`config.mk`:
```
export PLATFORM = ihp-sg13g2
export DESIGN_NAME = adc_spi_responder
export DESIGN_NICKNAME = d
export VERILOG_FILES = /design/src/rtl/adc_spi_pkg.sv /design/src/rtl/spi_edge_sync.sv /design/src/rtl/adc_spi_responder.sv
export SDC_FILE = /design/constraint.sdc
export NUM_CORES = 1
export LEC_CHECK = 0
export ABC_CLOCK_PERIOD_IN_PS = 1380
export BUFFER_PORTS_ARGS = -buffer_cell sg13g2_buf_2
export CAP_MARGIN = 5
export CORE_MARGIN = 20
export CORE_UTILIZATION = 45
export CTS_CLUSTER_DIAMETER = 80
export DETAILED_ROUTE_END_ITERATION = 8
export HOLD_SLACK_MARGIN = 0.03
export MAX_ROUTING_LAYER = Metal4
export PLACE_DENSITY = 0.67
export REMOVE_ABC_BUFFERS = 1
export SKIP_LAST_GASP = 1
export SLEW_MARGIN = 20
export SYNTH_ARGS = -nofsm -noshare
export SYNTH_HDL_FRONTEND = slang
export SYNTH_SLANG_ARGS = --single-unit
```
`constraint.sdc`:
```
create_clock -name CLK -period 1.38 [get_ports CLK]
set_input_delay 0.069 -clock CLK [delete_from_list [all_inputs] [get_ports CLK]]
set_output_delay 0.069 -clock CLK [all_outputs]
set_load 0.01 [all_outputs]
```
`src/rtl/adc_spi_pkg.sv`:
```
// adc_spi_pkg
//   Shared types and constants for the ADC configuration-port SPI responder.
//   - state_t        : responder frame state
//   - FRAME_BITS     : bits per SPI frame (R/W + address + data)
//   - ADDR_BITS      : register address width
//   - DATA_BITS      : register data width
//   - RW_READ        : value of the R/W bit that selects a read
//   - addr_in_range  : true when an address hits an implemented register
package adc_spi_pkg;

   typedef enum logic [1:0] {
      IDLE = 2'd0,
      CMD  = 2'd1,
      DATA = 2'd2,
      DONE = 2'd3
   } state_t;

   localparam int FRAME_BITS = 16;
   localparam int ADDR_BITS  = 7;
   localparam int DATA_BITS  = 8;

   localparam logic RW_READ = 1'b1;

   function automatic logic addr_in_range(input logic [ADDR_BITS-1:0] addr, input int depth);
      return {25'd0, addr} < 32'(depth);
   endfunction

endpackage

```
`src/rtl/spi_edge_sync.sv`:
```
// spi_edge_sync
//   Two-flop synchronizer for an asynchronous SPI pin followed by a
//   registered edge detector. A pin edge shows up on rise/fall three
//   clk cycles later, as a single-cycle pulse.
//   Ports:
//     clk  in  system clock
//     rst  in  synchronous active-high reset
//     din  in  asynchronous pin
//     rise out one-cycle pulse on a synchronized 0->1 transition
//     fall out one-cycle pulse on a synchronized 1->0 transition
//   All flops reset to 0, so a pin that is already low when reset
//   releases does not produce a falling edge.
module spi_edge_sync (
   input  logic clk,
   input  logic rst,
   input  logic din,
   output logic rise,
   output logic fall
);

   logic meta;
   logic sync;
   logic sync_d;

   always_ff @(posedge clk) begin
      if (rst) begin
         meta   <= 1'b0;
         sync   <= 1'b0;
         sync_d <= 1'b0;
         rise   <= 1'b0;
         fall   <= 1'b0;
      end else begin
         meta   <= din;
         sync   <= meta;
         sync_d <= sync;
         rise   <= sync & ~sync_d;
         fall   <= ~sync & sync_d;
      end
   end

endmodule

```
`src/rtl/adc_spi_responder.sv`:
```
// adc_spi_responder
//   SPI responder for the configuration port of the quad-channel fast ADC.
//   Decodes 16-bit frames {R/W, addr[6:0], data[7:0]} (MSB first) from an
//   oversampled SPI initiator and holds DEPTH 8-bit registers.
//
//   state | meaning
//   ------+-----------------------------------------------------------
//   IDLE  | waiting for a synchronized CSN falling edge
//   CMD   | shifting R/W + address (first 8 SCLK rises)
//   DATA  | shifting write data / driving read data (rises 9..16)
//   DONE  | frame complete, edges ignored until CSN rises
//
//   Ports:
//     CLK, RST         clock and synchronous active-high reset
//     ADC_CSN/SCLK/SDI asynchronous SPI inputs
//     ADC_SD0, SDO_OE  read data out and its drive enable
//     WR_STROBE        one-cycle pulse on a write to an implemented register
//     WR_ADDR, WR_DATA address and data of the last accepted write
//     REG_FLAT         register n on bits [8n+7:8n]
//     ERR_ABORT        one-cycle pulse when CSN rises mid-frame
//     FRAME_CNT        completed frame count, wraps
module adc_spi_responder
   import adc_spi_pkg::*;
#(
   parameter int                DEPTH        = 16,
   parameter logic [DEPTH*8-1:0] RESET_VALUES = {DEPTH*8{1'b0}}
) (
   input  logic                 CLK,
   input  logic                 RST,
   input  logic                 ADC_CSN,
   input  logic                 ADC_SCLK,
   input  logic                 ADC_SDI,
   output logic                 ADC_SD0,
   output logic                 SDO_OE,
   output logic                 WR_STROBE,
   output logic [6:0]           WR_ADDR,
   output logic [7:0]           WR_DATA,
   output logic [DEPTH*8-1:0]   REG_FLAT,
   output logic                 ERR_ABORT,
   output logic [15:0]          FRAME_CNT
);

   localparam int IDX_W = (DEPTH > 1) ? $clog2(DEPTH) : 1;
   localparam int CNT_W = $clog2(FRAME_BITS);

   // Bit counter runs down from FRAME_BITS-1; the command byte is complete
   // when the rise that sees DATA_BITS arrives, the frame when it sees 0.
   localparam logic [CNT_W-1:0] CNT_LOAD   = CNT_W'(FRAME_BITS - 1);
   localparam logic [CNT_W-1:0] CNT_CMD_TC = CNT_W'(DATA_BITS);
   localparam logic [CNT_W-1:0] CNT_END_TC = '0;

   logic sclk_rise;
   logic sclk_fall;
   logic csn_rise;
   logic csn_fall;
   logic sdi_meta;
   logic sdi_sync;

   state_t state;
   state_t state_nxt;

   logic [CNT_W-1:0]        bit_cnt;
   logic [FRAME_BITS-2:0]   shift_reg;
   logic [FRAME_BITS-1:0]   shift_nxt;
   logic                    is_read;
   logic [DATA_BITS-1:0]    rd_shift;
   logic [DATA_BITS-1:0]    rd_word;
   logic [DATA_BITS-1:0]    regs [DEPTH];

   logic                    do_load;
   logic                    do_shift;
   logic                    do_cmd_done;
   logic                    do_frame_done;
   logic                    do_abort;
   logic                    do_count;
   logic                    wr_hit;

   logic [ADDR_BITS-1:0]    cmd_addr;
   logic                    cmd_rw;
   logic [ADDR_BITS-1:0]    frm_addr;
   logic [DATA_BITS-1:0]    frm_data;
   logic                    frm_rw;

   logic                    sd0_q;
   logic                    oe_q;
   logic                    wr_strobe_q;
   logic [ADDR_BITS-1:0]    wr_addr_q;
   logic [DATA_BITS-1:0]    wr_data_q;
   logic                    err_q;
   logic [15:0]             frame_cnt;

   spi_edge_sync u_sclk_sync (
      .clk  (CLK),
      .rst  (RST),
      .din  (ADC_SCLK),
      .rise (sclk_rise),
      .fall (sclk_fall)
   );

   spi_edge_sync u_csn_sync (
      .clk  (CLK),
      .rst  (RST),
      .din  (ADC_CSN),
      .rise (csn_rise),
      .fall (csn_fall)
   );

   always_ff @(posedge CLK) begin
      if (RST) begin
         sdi_meta <= 1'b0;
         sdi_sync <= 1'b0;
      end else begin
         sdi_meta <= ADC_SDI;
         sdi_sync <= sdi_meta;
      end
   end

   // Shift register as it will look after the current rise; the decode
   // below is only used in the cycle that rise is being consumed.
   assign shift_nxt = {shift_reg, sdi_sync};
   assign cmd_addr  = shift_nxt[ADDR_BITS-1:0];
   assign cmd_rw    = shift_nxt[DATA_BITS-1];
   assign frm_rw    = shift_nxt[FRAME_BITS-1];
   assign frm_addr  = shift_nxt[FRAME_BITS-2 -: ADDR_BITS];
   assign frm_data  = shift_nxt[DATA_BITS-1:0];

   always_comb begin
      rd_word = '0;
      if (addr_in_range(cmd_addr, DEPTH)) begin
         rd_word = regs[cmd_addr[IDX_W-1:0]];
      end
   end

   always_ff @(posedge CLK) begin
      if (RST) begin
         state <= IDLE;
      end else begin
         state <= state_nxt;
      end
   end

   always_comb begin
      state_nxt     = state;
      do_load       = 1'b0;
      do_shift      = 1'b0;
      do_cmd_done   = 1'b0;
      do_frame_done = 1'b0;
      do_abort      = 1'b0;
      do_count      = 1'b0;
      case (state)
         IDLE: begin
            if (csn_fall) begin
               state_nxt = CMD;
               do_load   = 1'b1;
            end
         end
         CMD: begin
            if (csn_rise) begin
               state_nxt = IDLE;
               do_abort  = 1'b1;
            end else if (sclk_rise) begin
               do_shift = 1'b1;
               if (bit_cnt == CNT_CMD_TC) begin
                  state_nxt   = DATA;
                  do_cmd_done = 1'b1;
               end
            end
         end
         DATA: begin
            if (csn_rise) begin
               state_nxt = IDLE;
               do_abort  = 1'b1;
            end else if (sclk_rise) begin
               do_shift = 1'b1;
               if (bit_cnt == CNT_END_TC) begin
                  state_nxt     = DONE;
                  do_frame_done = 1'b1;
               end
            end
         end
         DONE: begin
            if (csn_rise) begin
               state_nxt = IDLE;
               do_count  = 1'b1;
            end
         end
         default: state_nxt = IDLE;
      endcase
   end

   assign wr_hit = do_frame_done && (frm_rw != RW_READ) && addr_in_range(frm_addr, DEPTH);

   always_ff @(posedge CLK) begin
      if (RST) begin
         bit_cnt     <= '0;
         shift_reg   <= '0;
         is_read     <= 1'b0;
         rd_shift    <= '0;
         sd0_q       <= 1'b0;
         oe_q        <= 1'b0;
         wr_strobe_q <= 1'b0;
         wr_addr_q   <= '0;
         wr_data_q   <= '0;
         err_q       <= 1'b0;
         frame_cnt   <= '0;
      end else begin
         wr_strobe_q <= 1'b0;
         err_q       <= 1'b0;

         if (do_load) begin
            bit_cnt <= CNT_LOAD;
            is_read <= 1'b0;
         end

         if (do_shift) begin
            shift_reg <= shift_nxt[FRAME_BITS-2:0];
            bit_cnt   <= bit_cnt - 1'b1;
         end

         // The read word is captured once, at the end of the command byte,
         // so a later write in the same frame cannot disturb it.
         if (do_cmd_done) begin
            is_read  <= (cmd_rw == RW_READ);
            rd_shift <= rd_word;
         end

         if (wr_hit) begin
            wr_strobe_q <= 1'b1;
            wr_addr_q   <= frm_addr;
            wr_data_q   <= frm_data;
         end

         if ((state == DATA) && is_read && sclk_fall) begin
            sd0_q    <= rd_shift[DATA_BITS-1];
            rd_shift <= {rd_shift[DATA_BITS-2:0], 1'b0};
            oe_q     <= 1'b1;
         end

         if (csn_rise) begin
            sd0_q <= 1'b0;
            oe_q  <= 1'b0;
         end

         if (do_abort) begin
            err_q <= 1'b1;
         end

         if (do_count) begin
            frame_cnt <= frame_cnt + 16'd1;
         end
      end
   end

   always_ff @(posedge CLK) begin
      if (RST) begin
         for (int i = 0; i < DEPTH; i++) begin
            regs[i] <= RESET_VALUES[8*i +: 8];
         end
      end else if (wr_hit) begin
         regs[frm_addr[IDX_W-1:0]] <= frm_data;
      end
   end

   for (genvar g = 0; g < DEPTH; g++) begin : g_flat
      assign REG_FLAT[8*g +: 8] = regs[g];
   end

   assign ADC_SD0   = sd0_q & oe_q;
   assign SDO_OE    = oe_q;
   assign WR_STROBE = wr_strobe_q;
   assign WR_ADDR   = wr_addr_q;
   assign WR_DATA   = wr_data_q;
   assign ERR_ABORT = err_q;
   assign FRAME_CNT = frame_cnt;

endmodule

```
# == Word-level counts from Yosys, hierarchy flattened ==
# Memories as Yosys holds them, arrays and structs flattened.
# Cells that the tools add are included.
# totals
ff_bits,77
ram_bits,128
n_memories,1
out_inout_bits,163
# op_classes
n_reduce_logical,14
order_cmp,2
n_eq_ne,10
n_bitwise,10
muxes,41
addsub,2
# mem_list
memory,words,width,rd,rd_clocked_by_memory_dff,write_ports,line,source
regs,16,8,17,0,16,adc_spi_responder.sv:68,logic [DATA_BITS-1:0] regs [DEPTH];
# ops
operator,count
2-to-1 mux 8 bit,4
2-to-1 mux 1 bit,25
"adder 16 x 1 -> 16 bit, second input constant",1
2-to-1 mux 2 bit,8
"< comparator 7 x 5 -> 1 bit, second input constant",2
2-to-1 mux 4 bit,3
one-hot mux 2 bit (4 select lines),1
OR reduction 8 bit,1
"!= test 3 x 1 -> 1 bit, second input constant",2
"!= test 3 x 2 -> 1 bit, second input constant",2
AND reduction 6 bit,1
nonzero test 2 bit,3
OR reduction 2 bit,3
AND 1 bit,5
inverter 1 bit,5
"== test 2 bit, second input constant",2
"== test 4 bit, second input constant",1
logical AND 1 bit,4
zero test 4 bit,1
"!= test 2 x 1 -> 1 bit, second input constant",2
"subtractor 4 x 1 -> 4 bit, second input constant",1
"== test 2 x 1 -> 1 bit, second input constant",1
zero test 2 bit,1

# == Depth between registers and ports, before layout ==
# Gate-level depths: netlist of the first run.
# depth
depth_word,12
depth_mapped,8

# == Cells and area by module ==
# A second synthesis of the first run with hierarchy kept.
# hier_totals
hier_cells,978
area_unflattened_um2,18676.9
# modules_own_cells
module,area_each_um2,cells_per_inst,seq_area_each_um2,instances
adc_spi_responder,18063.6,954,9552.8,1
spi_edge_sync,306.6,12,244.9,2

# == Least setup slack after synthesis of the first run ==
# No wires, ideal clock.
# synth_timing
kind,register to register
from,register state[1]
to,memory regs[10][7]
setup_ps,127
arrival_ps,1114
stages_incl_launch_ff,9
t_required_ps,1253
slack_ps,139
synth_period_minus_slack_ps,1241
cell_sequence,dfrbpq_1 > buf_8 > nor2b_2 > nand4_1 > buf_4 > nor4_2 > buf_8 > nand2_2 > o21ai_1
# synth_lines
element,line,source
"start, declared",adc_spi_responder.sv:59,state_t state;
"start signal, assigned",adc_spi_responder.sv:138,state <= state_nxt;
"end, declared",adc_spi_responder.sv:68,

==> key figures, run 1 <==
Drt
  – WL final: 40700 um
  – WL Metal3: 18500 um
  – Top Metal Used: Metal4
  – Vias: 7698
  – Metal2 WL: 21600 um
  – DRT Pass-1 Iters: 4
  – Avg Vias per Cell: 5.43
  – WL/cell: 28.7 um
  – # DRC: 0
  – Metal4 routed WL: between 500 and 600 um
  – Iteration-0 DRC Markers: ~380
  – Post-route ant nets: 0

Floorplanning
  – Die height: 242 um
  – N_taps: 0
  – Initial Utilization: 0.463
  – # rows: 52
  – Die area: 0.0586 mm2
  – I/O pin count: 168
  – Die Span X: 242 um
  – Core area: between 0.03 and 0.04 mm2

Synth
  – Warnings from Yosys: 1
  – Mapped cell area: 0.0184 mm2
  – Synth Instances: 946
  – Largest cells by area after synthesis: dfrbpq_1 55%, mux4_1 7.7%, nand2_1 7.7%
  – Netlist cell types: 34
  – Yosys reg bits: 205
  – Seq/Total Area, Yosys: 0.547
  – Synth area leader: dfrbpq_1
  – Post-synth top area share: 0.547
  – Syn Area/Cell: 19.4 um2

STA
  – Pins over their fanout limit: 0
  – Hold Violations, Final: 0
  – Worst Skew: 0.00823 ns
  – Worst-Margin Slew: 0.269 ns
  – Min cycle time layout: 1.35 ns
  – Max Transition Viols Final: 0
  – Worst slew margin: 0.893
  – RSZ-0062 raised after global routing: true
  – Maximum clock frequency: 743 MHz
  – Tcrit/Tclk final: 0.975
  – Final setup viols: 0

Final layout
  – Fill count: 2051
  – Share of post-route cells with drive strength above 1: 0.208
  – Commonest cells after routing, fill and taps aside: 205 x tiehi, 203 x dfrbpq_1, 189 x nand2_1
  – Finished Cell Area: 0.0237 mm2
  – Area grow syn2layout: 29.0%
  – ANT cells: 0
  – Most common cell after layout, fill and taps aside: tiehi
  – Nets: between 1000 and 1500
  – Flip-flop count of the largest register after layout: 128

Setup path
  – Critical path endpoint category: flip-flop
  – Critical Path AT: 1.51 ns
  – CP most frequent cell: buf_1
  – Critical path type: reg -> reg
  – Reg-to-reg slack, setup: 0.03 ns
  – Largest stage delay, worst path: 0.19 ns
  – Cell breakdown of the critical path: nor2b_2 -> nand4_1 -> buf_4 -> buf_1 -> nor4_2 -> buf_8 -> buf_1 -> nand2_1 -> o21ai_1
  – CP max FO: 7
  – Worst setup SP type: flip-flop
  – Slowest CP cell: dfrbpq_1
  – CP required: ~1.6 ns

Clocking
  – H-Tree Depth: 2
  – Worst-path clk slew: 0.03 ns
  – Num Clock Sinks: 205
  – Root buffer cell: buf_8
  – Clock latency on the worst-skew pair: 0.30 ns
  – CTS tree: done
  – CTS Buf Count: 31
  – Clock Path Buffers: 3

Placed design
  – GPL Wtd Cong: 0.673
  – DPL Wire Length: 31700 um
  – Placed inst area: 0.0219 mm2
  – # port buffers: 167

Status
  – Status: complete, no violations

Power
  – Worst vdd ir: 18200 uV
  – Final Power: 13200 uW
  – Power density over the cells: 559 mW/mm2
  – Pleak: 1.14 uW

GRT
  – First-pass GRT wire length: 60400 um
  – Total GRT Usage: 0.125
  – Total gr overflow: 0
  – Vias in the first global route: slightly above 8000
  – Initial antenna violation count: 0
  – Largest net degree at the start of global routing: 9

Job
  – Max-cap violations: 0

Hold path
  – HP Class: in -> reg
report_power, final:
part           total (uW)  switching (uW)  internal [uW]
Combinational         196             154           41.2
Sequential           8070            6.44           8060
Clock                4970            1720           3250
synth_stat cells, drive strengths merged:
| master | count |
|---|---|
| o21ai | 78 |
| nand2b | 5 |
| dfrbpq | 205 |
| a221oi | 1 |
| xor2 | 12 |
| nor2 | 31 |
| tiehi | 1 |
| and4 | 1 |
| nand3 | 13 |
| nor4 | 13 |
| nor3 | 17 |
| nand4 | 5 |
| nand3b | 2 |
| xnor2 | 5 |
| inv | 20 |
| mux2 | 68 |
| or3 | 1 |
| mux4 | 37 |
| and2 | 9 |
| and3 | 6 |
| buf | 88 |
| or2 | 3 |
| or4 | 1 |
| a21oi | 43 |
| nor2b | 75 |
| nand2 | 206 |
worst paths after layout:
path,startpoint,endpoint,cells after the start
worst min-delay path,RST,sd0_q,3
worst min register to register,u_csn_sync.sync_d,u_csn_sync.rise,1
worst max-delay path,u_sclk_sync.rise,regs[4][4],9
worst max register to register,u_sclk_sync.rise,regs[4][4],9
layout make-up:
cell class / count / area (um2) / share of cell area
sequential: 205 / 10000 / 0.424
multi-input combinational: 632 / 7400 / 0.312
timing repair buffer: 322 / 3220 / 0.136
tie: 205 / 1490 / 0.0628
clock buffer: 34 / 1410 / 0.0596
inverter: 20 / 109 / 0.00460
metal layers:
metal | up-vias | GRT usage
Metal1 | 4137 | -
Metal2 | 3450 | 0.220
Metal4 | 0 | 0
Metal5 | - | -
Metal3 | 111 | 0.148
per-stage QoR:
stage / hold WS, ns / utilization / TNS, ns / worst slack [ns] / cells
after floorplan: 0.122 / - / -106.57 / -1.01 / 1062
after global placement: 0.226 / 0.553 / 0 / 0.0120 / 1361
after detailed placement: 0.227 / 0.553 / -0.00887 / -0.00275 / 1361
after CTS: 0.0684 / 0.590 / 0 / 0.00100 / 1399
after global routing: 0.0707 / 0.597 / -1.05 / -0.0537 / 1418
final: 0.0853 / 0.597 / 0 / 0.0343 / 1418
logic make-up (layout without fill, tap and decap cells):
kind of cell	count (synthesis)	after routing	synth area share
mux	105	105	0.144
buf+inv	108	376	0.0518
compound gates	122	122	0.0606
flops	205	205	0.547
simple gates	388	388	0.183
xor+xnor	17	17	0.0134
other cells	1	205	0.000395
critical path: cells and delay by family (launching register included):
kind	cells	cell delay [ns]
buffers and inverters	4	0.44
AOI/OAI and AO/OA	1	0.04
DFF	1	0.19
and+or+nand+nor	4	0.54
repair_timing:
action,in CTS,in global routing
gates resized for setup,1,26
pin swaps,1,6
hold buffers,3,0
setup buffers,1,20
setup endpoints to repair,11,108
endpoints found under the hold margin,3,0
Power figures use the tool's default switching activity.
==> run 2, diff against run 1 <==
--- a/config.mk
+++ b/config.mk
@@ -5,7 +5,7 @@
 export SDC_FILE = /design/constraint.sdc
 export NUM_CORES = 1
 export LEC_CHECK = 0
-export ABC_CLOCK_PERIOD_IN_PS = 1380
+export ABC_CLOCK_PERIOD_IN_PS = 1200
 export BUFFER_PORTS_ARGS = -buffer_cell sg13g2_buf_2
 export CAP_MARGIN = 5
 export CORE_MARGIN = 20
@@ -14,7 +14,7 @@
 export DETAILED_ROUTE_END_ITERATION = 8
 export HOLD_SLACK_MARGIN = 0.03
 export MAX_ROUTING_LAYER = Metal4
-export PLACE_DENSITY = 0.67
+export PLACE_DENSITY = 0.7
 export REMOVE_ABC_BUFFERS = 1
 export SKIP_LAST_GASP = 1
 export SLEW_MARGIN = 20
==> constraint.sdc (replaced) <==
create_clock -name CLK -period 1.2 [get_ports CLK]
set_input_delay 0.06 -clock CLK [delete_from_list [all_inputs] [get_ports CLK]]
set_output_delay 0.06 -clock CLK [all_outputs]
set_load 0.01 [all_outputs]
==> run 2 against run 1 <==
  * The run now ends with negative setup slack unresolved
  * Worst setup slack lost 0.18 ns
  * Via count grew 0.12%
  * Cell area grew 3.7%
  * Non-clock buffer count grew 32
  * Critical path depth shrank 1
  * Worst hold slack gained 0.0041 ns
  * First-iteration DRC count shrank 23%
  * Register-to-register slack lost 0.18 ns
  * Cell count grew 2.3%
  * Core utilization grew 2.2 points
  * Wire length grew 1.3%
  * Die area is the same
  * Critical endpoint is now regs[13][5]
  * Highest routed layer unchanged
==> key figures, run 2 (synthesis results as in run 1) <==
Status
  – Status: finished with violations
  – Failing checks: negative setup slack

Drt
  – Vias: 7707 (+0.12%)
  – Avg Vias per Cell: 5.32 (-2.1%)
  – WL/cell: 28.4 um (-0.94%)
  – # DRC: 0 (unchanged)
  – DRT Pass-1 Iters: 5 (+1)
  – Iteration-0 DRC Markers: 292 (-23%)
  – WL final: 41200 um (+1.3%)
  – Post-route ant nets: 0 (unchanged)

Power
  – Logic pwr share: 0.016 (about the same)
  – Worst vdd ir: 11200 uV (-39%)
  – Switching share of power: 0.144 (+0.00140)
  – Net Sw Power: 2190 uW (+16%)
  – Sequential fraction of design power: 0.608 (-0.002)
  – P_int: 13100 uW (+15%)
  – Pleak: 1.12 uW (-2.4%)
  – Power density over the cells: 621 mW/mm2 (+11%)
  – Clock share of power: 0.376 (about the same)

STA
  – Final setup viols: 126 (+126)
  – Hold Violations, Final: 0 (unchanged)
  – Worst-Margin Slew: 0.311 ns (+0.0419 ns)
  – Max Transition Viols Final: 0 (unchanged)
  – Pins over their fanout limit: 0 (unchanged)
  – Min cycle time layout: 1.34 ns (-0.00364 ns)
  – Worst Skew: 0.0100 ns (+0.00178 ns)
  – Worst slew margin: 0.876 (-0.0167)
  – Tcrit/Tclk final: 1.12 (+0.143)
  – Final worst slack: -0.142 ns (-0.176 ns)
  – Maximum clock frequency: 745 MHz (+0.27%)
  – RSZ-0062 raised after global routing: true

Clocking
  – Root buffer cell: buf_8
  – Clock latency on the worst-skew pair: 0.30 ns (about the same)
  – Worst-path clk slew: 0.03 ns (about the same)
  – CTS Buf Count: 31 (unchanged)
  – H-Tree Depth: 2 (unchanged)
  – CTS tree: done
  – Clock Path Buffers: 3 (unchanged)
  – Num Clock Sinks: 205 (unchanged)

Placed design
  – # port buffers: 167 (unchanged)
  – DPL Wire Length: 32000 um (+1.1%)
  – Pre-CTS WS: -0.270 ns (-0.267 ns)
  – GPL Wtd Cong: 0.670 (-0.40%)

GRT
  – First-pass GRT wire length: 60900 um (+0.79%)
  – Initial antenna violation count: 0 (unchanged)
  – Largest net degree at the start of global routing: 9 (unchanged)
  – Vias in the first global route: 8109 (+0.31%)
  – Total gr overflow: 0 (unchanged)
  – Total GRT Usage: 0.126 (+0.00137)

Setup path
  – Critical path endpoint category: flip-flop
  – Worst setup SP type: flip-flop
  – Critical Path AT: 1.52 ns (about the same)
  – CP max FO: 3 (-4)
  – Critical path type: reg -> reg
  – CP required: 1.37 ns (-0.18 ns)

Final layout
  – ANT cells: 0 (unchanged)
  – Share of post-route cells with drive strength above 1: 0.258 (+0.0499)
  – Area grow syn2layout: 33.8%
  – Nets: 1454 (+2.3%)
  – Flip-flop count of the largest register after layout: 128 (unchanged)
  – Fin util: 0.620 (+0.0222)
  – Commonest cells after routing, fill and taps aside: 205 x tiehi, 202 x dfrbpq_1, 195 x buf_2
  – Most common cell after layout, fill and taps aside: tiehi

Floorplanning
  – Die area: 0.0586 mm2 (unchanged)
  – Die Span X: 242 um (unchanged)
  – I/O pin count: 168 (unchanged)
  – Initial Utilization: 0.463 (unchanged)
  – N_taps: 0 (unchanged)
  – Die height: 242 um (unchanged)
  – Core area: 0.0396 mm2 (unchanged)
  – # rows: 52 (unchanged)

Hold path
  – HP Class: in -> reg

Job
  – Max-cap violations: 0 (unchanged)
## run 2: cell count changes in the layout (fill, tap and decap cells not counted), moves of 3 or more
| cell | change |
|---|---|
| nor2_2 | +3 |
| nand2_2 | +33 |
| buf_2 | +8 |
| buf_4 | +8 |
| nor2_1 | -3 |
| buf_1 | -9 |
| buf_8 | +23 |
| nand2_1 | -33 |
## run 2: layer usage
metal / wire length [um] / track usage / up-vias
Metal2: 22100 / 0.227 / 3411
Metal3: 18400 / 0.146 / 96
Metal1: - / - / 4200
Metal4: 651 / 0 / 0
Metal5: 0 / - / -
## run 2: stage by stage
| step | total power [uW] | instance area (um2) | hold WS, ns | TNS (ns) | std cells |
|---|---|---|---|---|---|
| 5_1_grt | 15600 | 24600 | 0.103 | -23.54 | 1450 |
| 2_1_floorplan | 9470 | 19000 | 0.113 | -130.45 | 1062 |
| 6_report | 15300 | 24600 | 0.0894 | -11.79 | 1450 |
| 4_1_cts | 15300 | 24200 | 0.0772 | -10.71 | 1442 |
| 3_5_place_dp | 9570 | 22400 | 0.217 | -11.63 | 1392 |
| 3_3_place_gp | 9570 | 22400 | 0.217 | -8.17 | 1392 |
## run 2: power groups by stage
stage          Sequential, uW  Combinational [uW]  Clock (uW)
2_1_floorplan            9360                 108           0
3_3_place_gp             9360                 212           0
3_5_place_dp             9360                 214           0
4_1_cts                  9280                 223        5780
5_1_grt                  9280                 272        6010
6_report                 9280                 240        5740
## run 2: worst max-delay path: stages (launching register included)
cell and delay (ns):
dfrbpq_2 0.19, nor4_2 0.15, and3_2 0.17, nand4_1 0.11, buf_2 0.13, buf_8 0.08, nor2_2 0.11, buf_2 0.12
mux2_1 0.15
## run 2: final cells by class
| type | count | area (um2) |
|---|---|---|
| Clock buffer | 34 | 1410 |
| Fill cell | 1968 | 15100 |
| Inverter | 20 | 109 |
| Multi-Input combinational cell | 632 | 7550 |
| Sequential cell | 205 | 10000 |
| Tie cell | 205 | 1490 |
| Timing Repair Buffer | 354 | 3950 |
## run 2: worst paths after layout
kind	start	to	slack, ns	cells after the start
setup / recovery	shift_reg[12]	regs[13][5]	-0.14	8
hold / removal	RST	regs[11][5]	0.09	5
setup reg to reg	shift_reg[12]	regs[13][5]	-0.14	8
hold reg to reg	u_csn_sync.sync_d	u_csn_sync.rise	0.24	1
## run 2: repair_timing
item                       in CTS  in global routing
hold endpoints to repair        4                  0
pin swaps                      20                  7
setup endpoints to repair     136                152
gates resized for setup        48                 53
hold buffers                    4                  0
setup buffers                  12                  9
==> run 3, diff against run 2 <==
--- a/config.mk
+++ b/config.mk
@@ -10,12 +10,14 @@
 export CAP_MARGIN = 5
 export CORE_MARGIN = 20
 export CORE_UTILIZATION = 45
+export CTS_BUF_LIST = sg13g2_buf_8
 export CTS_CLUSTER_DIAMETER = 80
 export DETAILED_ROUTE_END_ITERATION = 8
 export HOLD_SLACK_MARGIN = 0.03
 export MAX_ROUTING_LAYER = Metal4
 export PLACE_DENSITY = 0.7
 export REMOVE_ABC_BUFFERS = 1
+export SETUP_SLACK_MARGIN = 0.4
 export SKIP_LAST_GASP = 1
 export SLEW_MARGIN = 20
 export SYNTH_ARGS = -nofsm -noshare
==> run 3 against run 2 <==
  * The run still ends with negative setup slack unresolved
  * Sequential share of layout area shrank 0.13 points
  * Register-to-register slack about the same
  * Critical path depth did not move
  * Global-route usage is 0.17 points higher
  * Sequential power hardly changed
  * Via count increased by 1.4%
  * Worst setup slack improved by 0.0044 ns
  * Critical path type unchanged
  * Largest cell class unchanged
  * Highest routed layer unchanged
==> key figures, run 3 (synthesis results as in run 1) <==
GRT
  – Total gr overflow: 0 (unchanged)
  – First-pass GRT wire length: 61900 um (+1.6%)
  – Vias in the first global route: 8177 (+0.84%)
  – Initial antenna violation count: 0 (unchanged)
  – Total GRT Usage: 0.128 (+0.00166)
  – Largest net degree at the start of global routing: 9 (unchanged)

Drt
  – Post-route ant nets: 0 (unchanged)
  – WL/cell: 28.4 um (+0.13%)
  – DRT Pass-1 Iters: 4 (-1)
  – Vias: 7815 (+1.4%)
  – Metal4 routed WL: 870 um (+34%)
  – WL final: 41700 um (+1.2%)
  – Iteration-0 DRC Markers: 268 (-8.2%)
  – Avg Vias per Cell: 5.33 (+0.29%)
  – WL Metal3: 18300 um (-0.41%)
  – Metal2 WL: 22500 um (+1.6%)
  – # DRC: 0 (unchanged)

Final layout
  – Commonest cells after routing, fill and taps aside: 205 x tiehi, 196 x dfrbpq_1, 194 x buf_2
  – Most common cell after layout, fill and taps aside: tiehi
  – Flip-flop count of the largest register after layout: 128 (unchanged)
  – Share of post-route cells with drive strength above 1: 0.302 (+0.0436)
  – Area grow syn2layout: 34.3%
  – ANT cells: 0 (unchanged)
  – Nets: 1470 (+1.1%)

Hold path
  – Hold Crit Start: RST
  – HP Class: in -> reg

Clocking
  – Clock Path Buffers: 3 (unchanged)
  – H-Tree Depth: 2 (unchanged)
  – CTS Buf Count: 31 (unchanged)
  – Root buffer cell: buf_8
  – CTS tree: done
  – Clock latency on the worst-skew pair: 0.27 ns (-0.03 ns)
  – Num Clock Sinks: 205 (unchanged)
  – Worst-path clk slew: 0.03 ns (about the same)

Floorplanning
  – Die Span X: 242 um (unchanged)
  – # rows: 52 (unchanged)
  – I/O pin count: 168 (unchanged)
  – Die area: 0.0586 mm2 (unchanged)
  – Initial Utilization: 0.463 (unchanged)
  – Die height: 242 um (unchanged)
  – Core area: 0.0396 mm2 (unchanged)
  – N_taps: 0 (unchanged)

STA
  – Hold Violations, Final: 0 (unchanged)
  – RSZ-0062 raised after global routing: true
  – Tcrit/Tclk final: 1.11 (-0.00363)
  – Final worst slack: -0.138 ns (+0.00436 ns)
  – Max Transition Viols Final: 0 (unchanged)
  – Worst-Margin Slew: 0.314 ns (+0.00343 ns)
  – Pins over their fanout limit: 0 (unchanged)
  – Maximum clock frequency: 748 MHz (+0.33%)
  – Final setup viols: 128 (+1.6%)
  – Final setup TNS: -10.94 ns (+0.846 ns)
  – Min cycle time layout: 1.34 ns (-0.00436 ns)
  – Worst Skew: 0.00568 ns (-0.00433 ns)
  – Worst slew margin: 0.875 (-0.00137)

Setup path
  – Critical path endpoint category: flip-flop
  – Critical R2R Launch: shift_reg[12]
  – Critical path type: reg -> reg
  – Critical Path AT: 1.48 ns (-0.04 ns)
  – CP required: 1.35 ns (-0.02 ns)
  – CP max FO: 3 (unchanged)
  – Worst setup startpoint: shift_reg[12]
  – Worst setup SP type: flip-flop
  – Reg-to-reg slack, setup: -0.14 ns (about the same)

Placed design
  – Pre-CTS WS: -0.270 ns (unchanged)
  – GPL Wtd Cong: 0.670 (unchanged)
  – DPL Wire Length: 32000 um (unchanged)
  – # port buffers: 167 (unchanged)

Status
  – Status: finished with violations
  – Failing checks: negative setup slack

Power
  – Pleak: 1.11 uW (-0.66%)
  – Power density over the cells: 539 mW/mm2 (-13%)
  – Worst vdd ir: 12600 uV (+13%)

Job
  – Max-cap violations: 0 (unchanged)
run 3: path summary, 6_finish.rpt:
kind / endpoint / depth (start not counted)
setup / recovery: regs[13][5] / 8
hold / removal: FRAME_CNT[0] / 3
setup reg to reg: regs[13][5] / 8
hold reg to reg: u_csn_sync.rise / 1
run 3: worst max-delay path: stages, from the launching register on:
cell	delay, ns
dfrbpq_2	0.19
nor4_2	0.16
and3_2	0.17
nand4_1	0.11
buf_2	0.13
buf_8	0.08
nor2_2	0.11
buf_2	0.12
mux2_1	0.15
run 3: timing repair:
item,in CTS,in global routing
hold endpoints to repair,3,0
gates resized for setup,135,53
setup endpoints to repair,192,192
hold buffers,3,0
setup buffers,27,10
pin swaps,52,19
gates cloned,0,0
run 3: cell type report:
class / instances / area (um2)
Fill cell: 1976 / 15000
Sequential cell: 205 / 10100
Multi-Input combinational cell: 632 / 7760
Timing Repair Buffer: 370 / 4440
Tie cell: 205 / 1490
Clock buffer: 34 / 802
Inverter: 20 / 109
run 3: metal layers:
layer,track usage,part of all wire,up-vias
Metal2,0.231,0.54,3484
Metal5,-,0,-
Metal3,0.147,0.44,97
Metal4,0,0.021,0
Metal1,-,-,4234
run 3: per-stage QoR:
stage	cells	total power, uW	area (um2)	util	hold slack [ns]
2_1_floorplan	1062	9470	19000	-	0.113
3_3_place_gp	1392	9570	22400	0.564	0.217
3_5_place_dp	1392	9570	22400	0.564	0.217
4_1_cts	1456	13300	24200	0.611	0.0654
5_1_grt	1466	13600	24700	0.622	0.0717
6_report	1466	13300	24700	0.622	0.0794
run 3: where the power goes:
part	internal (uW)	switching [uW]	total, uW
logic	58.6	188	247
clock network	2090	1700	3790
registers	9260	7.32	9260
total	11400	1900	13300
